<file path="src/rtl/systolic_feeder.sv">
// Weight-stationary array feeder: loads a weight tile row by row, then
// streams diagonally skewed activations and flushes the array.
module systolic_feeder #(
  parameter int DATA_WIDTH = 8,
  parameter int ROWS       = 4,
  parameter int COLS       = 4
) (
  input  logic                       clk,
  input  logic                       rst,
  input  logic                       start,
  input  logic                       w_valid,
  output logic                       w_ready,
  input  logic [COLS*DATA_WIDTH-1:0] w_data,
  input  logic                       a_valid,
  output logic                       a_ready,
  input  logic [ROWS*DATA_WIDTH-1:0] a_data,
  input  logic                       a_last,
  output logic [COLS*DATA_WIDTH-1:0] weight_out,
  output logic [ROWS-1:0]            load_weight_row,
  output logic [ROWS*DATA_WIDTH-1:0] act_out,
  output logic [ROWS-1:0]            act_valid_row,
  output logic                       busy,
  output logic                       done
);

  localparam int DW = DATA_WIDTH;
  localparam int CW = $clog2(ROWS + COLS) + 1;
  localparam int FL = ROWS + COLS - 1;

  typedef enum logic [1:0] {
    IDLE,
    LOAD_W,
    STREAM,
    FLUSH
  } state_t;

  state_t           state;
  logic [CW-1:0]    cnt;
  logic             push_v;
  logic [ROWS*DW-1:0] push_d;

  assign w_ready = (state == LOAD_W);
  assign a_ready = (state == STREAM);
  assign busy    = (state != IDLE);
  assign push_v  = (state == STREAM) && a_valid;
  assign push_d  = push_v ? a_data : '0;

  always_ff @(posedge clk or posedge rst) begin
    if (rst) begin
      state           <= IDLE;
      cnt             <= '0;
      weight_out      <= '0;
      load_weight_row <= '0;
      done            <= 1'b0;
    end else begin
      load_weight_row <= '0;
      done            <= 1'b0;
      unique case (state)
        IDLE: begin
          if (start) begin
            state <= LOAD_W;
            cnt   <= '0;
          end
        end
        LOAD_W: begin
          if (w_valid) begin
            weight_out      <= w_data;
            load_weight_row <= ROWS'(1) << cnt;
            if (cnt == CW'(ROWS - 1)) begin
              state <= STREAM;
              cnt   <= '0;
            end else begin
              cnt <= cnt + CW'(1);
            end
          end
        end
        STREAM: begin
          if (a_valid && a_last) begin
            state <= FLUSH;
            cnt   <= '0;
          end
        end
        FLUSH: begin
          if (cnt == CW'(FL - 1)) begin
            state <= IDLE;
            done  <= 1'b1;
            cnt   <= '0;
          end else begin
            cnt <= cnt + CW'(1);
          end
        end
        default: state <= IDLE;
      endcase
    end
  end

  // Row r keeps its own r+1 deep delay line, giving the diagonal skew.
  for (genvar r = 0; r < ROWS; r++) begin : g_row
    logic [DW-1:0] pd [r+1];
    logic [r:0]    pv;

    always_ff @(posedge clk or posedge rst) begin
      if (rst) begin
        for (int k = 0; k <= r; k++) pd[k] <= '0;
        pv <= '0;
      end else begin
        pd[0] <= push_d[r*DW +: DW];
        pv[0] <= push_v;
        for (int k = 1; k <= r; k++) begin
          pd[k] <= pd[k-1];
          pv[k] <= pv[k-1];
        end
      end
    end

    assign act_out[r*DW +: DW] = pd[r];
    assign act_valid_row[r]    = pv[r];
  end

endmodule
</file>
<file path="config.mk">
export PLATFORM = ihp-sg13g2
export DESIGN_NAME = systolic_feeder
export DESIGN_NICKNAME = d
export VERILOG_FILES = /design/src/rtl/systolic_feeder.sv
export SDC_FILE = /design/constraint.sdc
export NUM_CORES = 1
export LEC_CHECK = 0
export BUFFER_PORTS_ARGS = -buffer_cell sg13g2_buf_4
export CORE_MARGIN = 20
export CORE_UTILIZATION = 26
export CTS_CLUSTER_DIAMETER = 40
export CTS_CLUSTER_SIZE = 6
export DETAILED_ROUTE_END_ITERATION = 8
export GPL_ROUTABILITY_DRIVEN = 0
export PLACE_DENSITY = 0.53
export SYNTH_ARGS = -nofsm -noshare
export SYNTH_HDL_FRONTEND = slang
export SYNTH_SLANG_ARGS = --single-unit
</file>
<file path="constraint.sdc">
create_clock -name clk -period 2.8 [get_ports clk]
set_clock_uncertainty 0.15 [all_clocks]
set_input_delay 0.42 -clock clk [delete_from_list [all_inputs] [get_ports clk]]
set_output_delay 0.42 -clock clk [all_outputs]
set_load 0.05 [all_outputs]
</file>
==> impl_results.md, run 1 <==
* Status: complete, but fails checks
* Failing checks: max-fanout violations
* Endpoint type of the worst setup path: primary output
* Worst setup path class: reg2out
* Setup violation total in the final timing report at 0
* CP required at 2230 ps
* Maximum clock frequency at 0.6505 GHz
* Max-cap violation count at 0
* Max FO, Critical Path at 7
* Tapcell count at 0
* Boundary pin count at 146
* Skew-Pair Late Insertion Delay at ~360 ps
* Cell Area, Placed at around 10000 um2
* Power Total at 6.880 mW
* Clock sink count at 127
* Yosys cell types at 30
* Clock root cell: buf_8
* Post-route insts no fill at 472
* Synth top area share at ~78%
* Tcrit/Tclk final at between 50% and 60%
* Max-fanout violation count at 1
* Initial antenna violation count at 0
* Cts hold-fix bufs at 0
* Net count after synthesis at 351
* Post-CTS Setup Inserts at 0
* Fin nets at 543
* Clock Tree Buf Depth at 3
* Largest cells by area after synthesis: dfrbpq_1 78%, mux2_1 6.8%, and2_1 3.8%
* Final Hold Viols at 0
* Post-DRT Antenna Nets at 0
* Die area at roughly 46000 um2
* Post-synthesis average cell area at 28.40 um2
* Number of synthesis warnings at 1
* Global-route wire length before repair at 23270 um
* Diode count at 0
* Cts bufs inserted at just under 50
* H-Tree Depth at 5
* Vias in the first global route at between 2000 and 3000
* CTS tree: done
* Most common cell after layout, fill and taps aside: buf_4
* Highest-count cells in the layout ignoring fill and taps: 145 x buf_4, 127 x dfrbpq_1, 33 x and2_1, 33 x buf_8, 30 x mux2_1
* RSZ-0062 raised after global routing: no
* Leakage power at 1250 nW
* Core Area at 29720 um2
* Buffers added on ports at between 100 and 150
* Initial core utilization at between 20% and 30%
* # resized after CTS at 0
* DR vias at 2578
* Hold crit path type: reg2reg
* DRT Wirelength at around 15000 um
* Vias per cell at 5.462
* Final TNS setup at 0 ps
* Synthesized instance count at 281
* Routed WL per cell at 32.40 um
* Crit path time final at approximately 1500 ps
* Largest net degree at the start of global routing at 17
* Yosys reg bits at 127
* Dpl cells at 422
* Post-Route Utilization at 38.56%
* Die height at about 220 um
* Arr. time, crit path at 970 ps
* DR iter-0 viols at 88
* Post-Syn Area at 7980 um2
* Overall routing resource usage at between 4 and 5%
* Drt first pass iters at 4
* Clock slew at reported path FFs at 30 ps
* Grt total ovfl at 0
* Slew margin rel. at 90.54%
* Area Overhead vs Synth at 43.61%
* Max-slew violation count at 0
* Remaining DRCs at 0
* Die width at 215.2 um
* Register area share after synthesis at 77.97%
* Share of layout cells above drive strength 1 at 43.01%
* Row cnt at 45
* Max VDD drop at 0.004866 V
* Worst-margin pin slew at 237.2 ps
* CP startpoint kind: flop
* Design area at 11460 um2
* Yosys top cell by area: dfrbpq_1
* DP HPWL at around 12000 um
* Power per cell area at between 600 and 700 nW/um2
## layer usage
metal   routed length (um)  vias up  GRT usage (%)
Metal1                   -     1399              -
Metal4                  79        0              0
Metal5                   0        -              0
Metal2                8554     1157          11.67
Metal3                6657       22          7.365
## per-stage QoR
stage | setup WS, ps | hold WS [ps]
finish | 1263 | 31.93
floorplan | 909.8 | 33.58
detailed placement | 1204 | 34.22
CTS | 1254 | 21.60
global route | 1165 | 9.280
global placement | 1244 | 33.83
## where the power goes
group	switching (mW)	total [mW]	internal, mW
combinational	0.801	1.38	0.583
clock	0.652	2.34	1.69
sequential	0.142	3.15	3.01
## flip-flops by register name (all words and copies together) (netlist names)
register	flops
weight_out	32
g_row.pv	4
done	1
act_out	24
cnt	4
g_row.pd	56
state	2
load_weight_row	4
## critical path, stage by stage, from the launching register on
cell and delay (ps):
dfrbpq_1 250, inv_1 160, nand2_1 60, buf_4 130
## worst paths after layout
check / endpoint / from / slack [ps] / cells past startpoint
worst min-delay path: g_row[3].pd[14] / g_row[3].pd[22] / 30 / 0
worst min register to register: g_row[3].pd[14] / g_row[3].pd[22] / 30 / 0
worst max register to register: weight_out[9] / state[1] / 1320 / 6
worst max-delay path: busy / state[0] / 1260 / 3
max in group asynchronous: act_out[18] / rst / 1700 / 5
min in group asynchronous: cnt[3] / rst / 160 / 2
## synth_stat cells (all sizes together)
cell and count:
dfrbpq 127, buf 34, and2 33, mux2 32
inv 8, o21ai 8, nand3 6, nand2b 5
nor2 4, a21oi 3, nand2 3, nand3b 3
nor3 3, a21o 2, nor2b 2, or4 2
a22oi 1, and3 1, nand4 1, nor4 1
or2 1, or3 1
## cell families after synthesis
logic type,after synthesis,share of synthesized area [%]
AO/OA/AOI/OAI,14,1.705
AND/OR/NAND/NOR,66,7.935
multiplexers,32,7.322
flip-flops,127,77.97
buffers and inverters,42,5.071
## layout make-up
class                      instances  area [um2]
multi-input combinational        112        1354
sequential                       127        6222
inverter                           8       50.80
clock inverter                     1       5.443
clock buffer                      49        1504
timing repair buffer             175        2324
fill                            1773       18260
Power figures use the tool's default switching activity.
==> inputs of run 2 (changes only) <==
clock period = 1.25 ns   (was 2.8 ns; I/O delays follow)
==> impl_results.md, run 2 (synthesis gave the netlist of run 1 again) <==
* Metal3 wire length at 6358 um (-4.5%)
* H-Tree Depth at 5 (unchanged)
* Final TNS setup at 0 ps (unchanged)
* Fin nets at 616 (+13%)
* Hold depth at 0 (unchanged)
* Buf+Inv Stages, Crit Path at 2 (unchanged)
* CTS tree: done
* Remaining DRCs at 0 (unchanged)
* DR iter-0 viols at 111 (+26%)
* CP required at 910 ps (-1320 ps)
* Worst setup path class: reg2out
* WL Metal2 at 9469 um (+11%)
* Largest net degree at the start of global routing at 17 (unchanged)
* Cell Area, Placed at 10070 um2 (+1.2%)
* Final Hold Viols at 0 (unchanged)
* Drt first pass iters at 4 (unchanged)
* Die height at 215.2 um (unchanged)
* Die width at 215.2 um (unchanged)
* CP startpoint kind: flop
* Max VDD drop at 0.009585 V (+97%)
* Tcrit/Tclk final at between 90% and 100%
* RSZ-0062 raised after global routing: no
* Highest-count cells in the layout ignoring fill and taps: 146 x buf_4, 125 x dfrbpq_1, 67 x dlygate4sd3_1
* Max-slew violation count at 0 (unchanged)
* Dpl cells at 427 (+1.2%)
* Die area at 46310 um2 (unchanged)
* CP Depth at 3 (unchanged)
* Max FFs per register at 56 (unchanged)
* Area Overhead vs Synth at 59.05%
* Share of layout cells above drive strength 1 at 41.28% (-1.7 points)
* Top Family by Delay on Critical Path: flip-flops
* R2r worst-path depth at 5 (-1)
* Max FO, Critical Path at 6 (-1)
* Initial core utilization at 26.85% (unchanged)
* Top Layer Used: Metal5
* Vias per cell at 5.213 (-4.6%)
* Clock sink count at 127 (unchanged)
* Grt total ovfl at 0 (unchanged)
* Arr. time, crit path at 860 ps (-110 ps)
* Hold crit path type: reg2reg
* Clock root cell: buf_8
* Most common cell after layout, fill and taps aside: buf_4
* Post-Route Utilization at 42.70% (+4.1 points)
* WHS at 37.47 ps (+5.537 ps)
* Slew margin rel. at 91.56% (+1.0 points)
* Routed WL per cell at 29.44 um (-9.1%)
* Worst-margin pin slew at 211.7 ps (-25.42 ps)
* Maximum clock frequency at 0.8347 GHz
* DP HPWL at 11670 um (-1.9%)
* Initial antenna violation count at 0 (unchanged)
* Diode count at 0 (unchanged)
* Power per cell area at 1230 nW/um2 (+100%)
* Tapcell count at 0 (unchanged)
* Clock slew at reported path FFs at 30 ps (about the same)
* Top reg by flops: g_row.pd
* Failing checks: max-fanout violations
* Boundary pin count at 146 (unchanged)
* Overall routing resource usage at 4.782% (+0.14 points)
* DR vias at 2841 (+10%)
* Global-route wire length before repair at 24000 um (+3.2%)
* Post-route insts no fill at 545 (+15%)
* Slowest CP cell: dfrbpq_2
* Vias in the first global route at 3209 (+7.3%)
* Endpoint type of the worst setup path: primary output
* # fillers at 1697 (-4.3%)
* Leakage power at 1200 nW (-4.0%)
* Design area at 12690 um2 (+11%)
* Crit path time final at around 1200 ps
* Buffers added on ports at 145 (unchanged)
* Post-DRT Antenna Nets at 0 (unchanged)
* Cts bufs inserted at 49 (unchanged)
* Critical-path cell list: nand2b_2 -> inv_4 -> buf_4
* Skew-Pair Late Insertion Delay at 370 ps (about the same)
* Row cnt at 45 (unchanged)
* Max-fanout violation count at 1 (unchanged)
* Clock Tree Buf Depth at 3 (unchanged)
* Setup violation total in the final timing report at 0 (unchanged)
* DRT Wirelength at 16040 um (+4.9%)
* Status: complete, but fails checks
* CP max stage delay at 200 ps (-50 ps)
* Max-cap violation count at 0 (unchanged)
* Core Area at 29720 um2 (unchanged)
* Metal4 routed WL at 185 um (+130%)
[run 2: cell count changes in the layout (fill, tap and decap cells not counted), sizes merged]
cell	delta
dlygate4sd3	+67
buf	+6
[run 2: power breakdown]
group	internal, mW	switching, mW
clock network	3.79	1.46
logic	1.47	1.81
registers	6.75	0.327
[run 2: metrics by stage]
step	setup slack (ps)	total power [mW]
final	51.94	15.60
after global routing	0.6090	16.16
after CTS	1.450	15.73
after detailed placement	57.94	10.29
after global placement	79.29	10.26
after floorplan	108.9	9.088
[run 2: worst paths after layout]
kind	to	slack [ps]	startpoint
min in group asynchronous	g_row[3].pd[12]	400	rst
setup reg to reg	weight_out[17]	110	state[1]
max in group asynchronous	weight_out[4]	190	rst
hold reg to reg	act_out[12]	40	g_row[1].pd[12]
setup / recovery	w_ready	50	state[1]
hold / removal	act_out[12]	40	g_row[1].pd[12]
[run 2: layout make-up]
cell class	instances	area, um2	share of cell area [%]
clock inverters	1	5.443	0.04289
clock buffers	49	1504	11.85
inverters	8	58.06	0.4575
multi-input cells	112	1357	10.69
flip-flops and latches	127	6225	49.05
repair buffers	248	3542	27.91
[run 2: worst reg2reg max path, stage delays in order (launching register included)]
cell      delay (ps)
dfrbpq_2         200
nand2b_2         130
inv_4             40
nand2_2          120
buf_1            210
mux2_1           170
[run 2: repair_timing]
| item | CTS | global route |
|---|---|---|
| endpoints found under the hold margin | 70 | 4 |
| setup buffers | 1 | 0 |
| endpoints found under the setup margin | 3 | 1 |
| pin swaps | 0 | 0 |
| gates resized for setup | 3 | 1 |
| hold buffers | 65 | 2 |
[run 2: layer usage]
metal / GRT usage [%] / vias up
Metal2: 12.93 / 1269
Metal4: 0 / 7
Metal1: - / 1544
Metal3: 6.869 / 21
Metal5: 0 / -
==> inputs of run 3 (changes only) <==
CORE_MARGIN = 17   (was 20)
==> impl_results.md, run 3 (synthesis gave the netlist of run 1 again) <==
* # fillers at 1702 (+0.29%)
* DP HPWL at 11430 um (-2.1%)
* DR iter-0 viols at 116 (+4.5%)
* Boundary pin count at 146 (unchanged)
* Die area at 43760 um2 (-5.5%)
* Routing usage on Metal2 at 12.93% (about the same)
* Max FFs per register at 56 (unchanged)
* Most common cell after layout, fill and taps aside: buf_4
* Hold worst-path end: g_row[2].pd[14]
* DRT Wirelength at 15530 um (-3.2%)
* Crit path time final at 1195 ps (-2.637 ps)
* R2R Path Start: state[1]
* GRT Max-Usage Layer: Metal2
* Hold depth at 0 (unchanged)
* Share of layout cells above drive strength 1 at 40.44% (-0.85 points)
* Area Overhead vs Synth at 59.71%
* Final TNS setup at 0 ps (unchanged)
* Remaining DRCs at 0 (unchanged)
* Post-route insts no fill at 549 (+0.73%)
* Maximum clock frequency at 0.8365 GHz (+0.22%)
* Cts bufs inserted at 49 (unchanged)
* NetSw at 3.596 mW (about the same)
* Final Worst Setup Slack at 54.58 ps (+2.637 ps)
* R2R setup slack at 120 ps (about the same)
* Largest net degree at the start of global routing at 17 (unchanged)
* Diode count at 0 (unchanged)
* Clock sink count at 127 (unchanged)
* Endpoint type of the worst setup path: primary output
* Overall routing resource usage at 4.952% (+0.17 points)
* Leakage power at 1196 nW (-0.34%)
* CP startpoint kind: flop
* Core Area at 29720 um2 (unchanged)
* DR vias at 2823 (-0.63%)
* Row cnt at 45 (unchanged)
* Sw frac at 23.03% (-0.036 points)
* Hold crit path type: reg2reg
* Worst setup path class: reg2out
* Status: complete, but fails checks
* Grt total ovfl at 0 (unchanged)
* RSZ-0062 raised after global routing: no
* Hold path start: g_row[2].pd[22]
* Post-DRT Antenna Nets at 0 (unchanged)
* Reg area at 6225 um2 (unchanged)
* Clock root cell: buf_8
* Post-Route Utilization at 42.88% (+0.18 points)
* FF-to-FF End: weight_out[18]
* Grt Metal4 use at 0% (unchanged)
* Clock Tree Buf Depth at 3 (unchanged)
* Pre-CTS setup slack at 81.01 ps (+23.07 ps)
* Dpl cells at 430 (+0.70%)
* Slew margin rel. at 91.38% (-0.17 points)
* Buffers added on ports at 145 (unchanged)
* Routed WL per cell at 28.28 um (-3.9%)
* Global-route wire length before repair at 24290 um (+1.2%)
* Vias in the first global route at 3289 (+2.5%)
* Skew-Pair Late Insertion Delay at 360 ps (about the same)
* Max-slew violation count at 0 (unchanged)
* Power per cell area at 1225 nW/um2 (-0.33%)
* Combinational power share at 21.2% (+0.2 points)
* Final Hold Viols at 0 (unchanged)
* Worst-margin pin slew at 216.0 ps (+4.298 ps)
* Tcrit/Tclk final at 95.63% (-0.21 points)
* CP required at 910 ps (about the same)
* Arr. time, crit path at 860 ps (about the same)
* H-Tree Depth at 5 (unchanged)
* Max-cap violation count at 0 (unchanged)
* WHS at 37.08 ps (-0.3950 ps)
* Multi-input logic area at 1357 um2 (unchanged)
* Max-fanout violation count at 1 (unchanged)
* Setup violation total in the final timing report at 0 (unchanged)
* Vias per cell at 5.142 (-1.4%)
* Initial core utilization at 26.85% (unchanged)
* Highest-count cells in the layout ignoring fill and taps: 147 x buf_4, 125 x dfrbpq_1, 68 x dlygate4sd3_1
* Pint at 12.02 mW (+0.13%)
* Die width at 209.2 um (-2.8%)
* R2r worst-path depth at 6 (+1)
* Top reg by flops: g_row.pd
* Clock power share at 33.5% (about the same)
* Tapcell count at 0 (unchanged)
* Metal3 usage at 7.502% (+0.63 points)
* Failing checks: max-fanout violations
* Max VDD drop at 0.01501 V (+57%)
* CTS tree: done
* Clock slew at reported path FFs at 20 ps (about the same)
* Die height at 209.2 um (-2.8%)
* Drt first pass iters at 4 (unchanged)
* Fin nets at 620 (+0.65%)
* Sequential Power Share at 45.3% (about the same)
* Initial antenna violation count at 0 (unchanged)
* Max FO, Critical Path at 6 (unchanged)
run 3: cell types whose count changed in the layout (fill, tap and decap cells not counted):
cell | previous run | this run
buf_1 | 18 | 24
buf_2 | 14 | 9
buf_4 | 146 | 147
buf_8 | 36 | 37
dlygate4sd3_1 | 67 | 68
run 3: timing repair:
| action | 4_1_cts | 5_1_grt |
|---|---|---|
| hold buffers | 66 | 2 |
| setup buffers | 1 | 0 |
| endpoints found under the setup margin | 3 | 2 |
| endpoints found under the hold margin | 70 | 2 |
| gates resized for setup | 3 | 2 |
run 3: worst max path at each step:
stage | from | end
after floorplan | state[1] | g_row[0].pd[2]
after global placement | state[1] | weight_out[19]
after detailed placement | state[1] | weight_out[18]
after CTS | state[1] | a_ready
after global routing | state[1] | w_ready
final | state[1] | w_ready
run 3: power by group through the flow:
stage / logic (mW) / clock network [mW] / registers [mW]
3_5_place_dp: 3.17 / 0 / 7.11
4_1_cts: 3.33 / 5.32 / 7.09
3_3_place_gp: 3.15 / 0 / 7.11
5_1_grt: 3.49 / 5.52 / 7.16
6_report: 3.31 / 5.23 / 7.08
2_1_floorplan: 1.16 / 0 / 7.92
run 3: routing by layer:
layer	up-vias	share of wire, %	wire length [um]
Metal4	0	0.34	53
Metal1	1551	-	-
Metal5	-	0	0
Metal3	12	41	6317
Metal2	1260	59	9157
run 3: worst max-delay path, cell delays in order, from the launching register on:
cell and delay [ps]:
dfrbpq_2 200, nand2b_2 130, inv_4 40, buf_4 120
run 3: stage by stage:
stage / instance area, um2 / power, mW
after floorplan: 7989 / 9.088
after global placement: 10090 / 10.26
after detailed placement: 10100 / 10.29
after CTS: 12710 / 15.74
after global routing: 12740 / 16.17
final: 12740 / 15.62
run 3: cell type report:
class / count / area share [%]
timing repair buffer: 252 / 28.20
clock inverter: 1 / 0.04271
clock buffer: 49 / 11.80
sequential: 127 / 48.85
inverter: 8 / 0.4556
multi-input combinational: 112 / 10.65
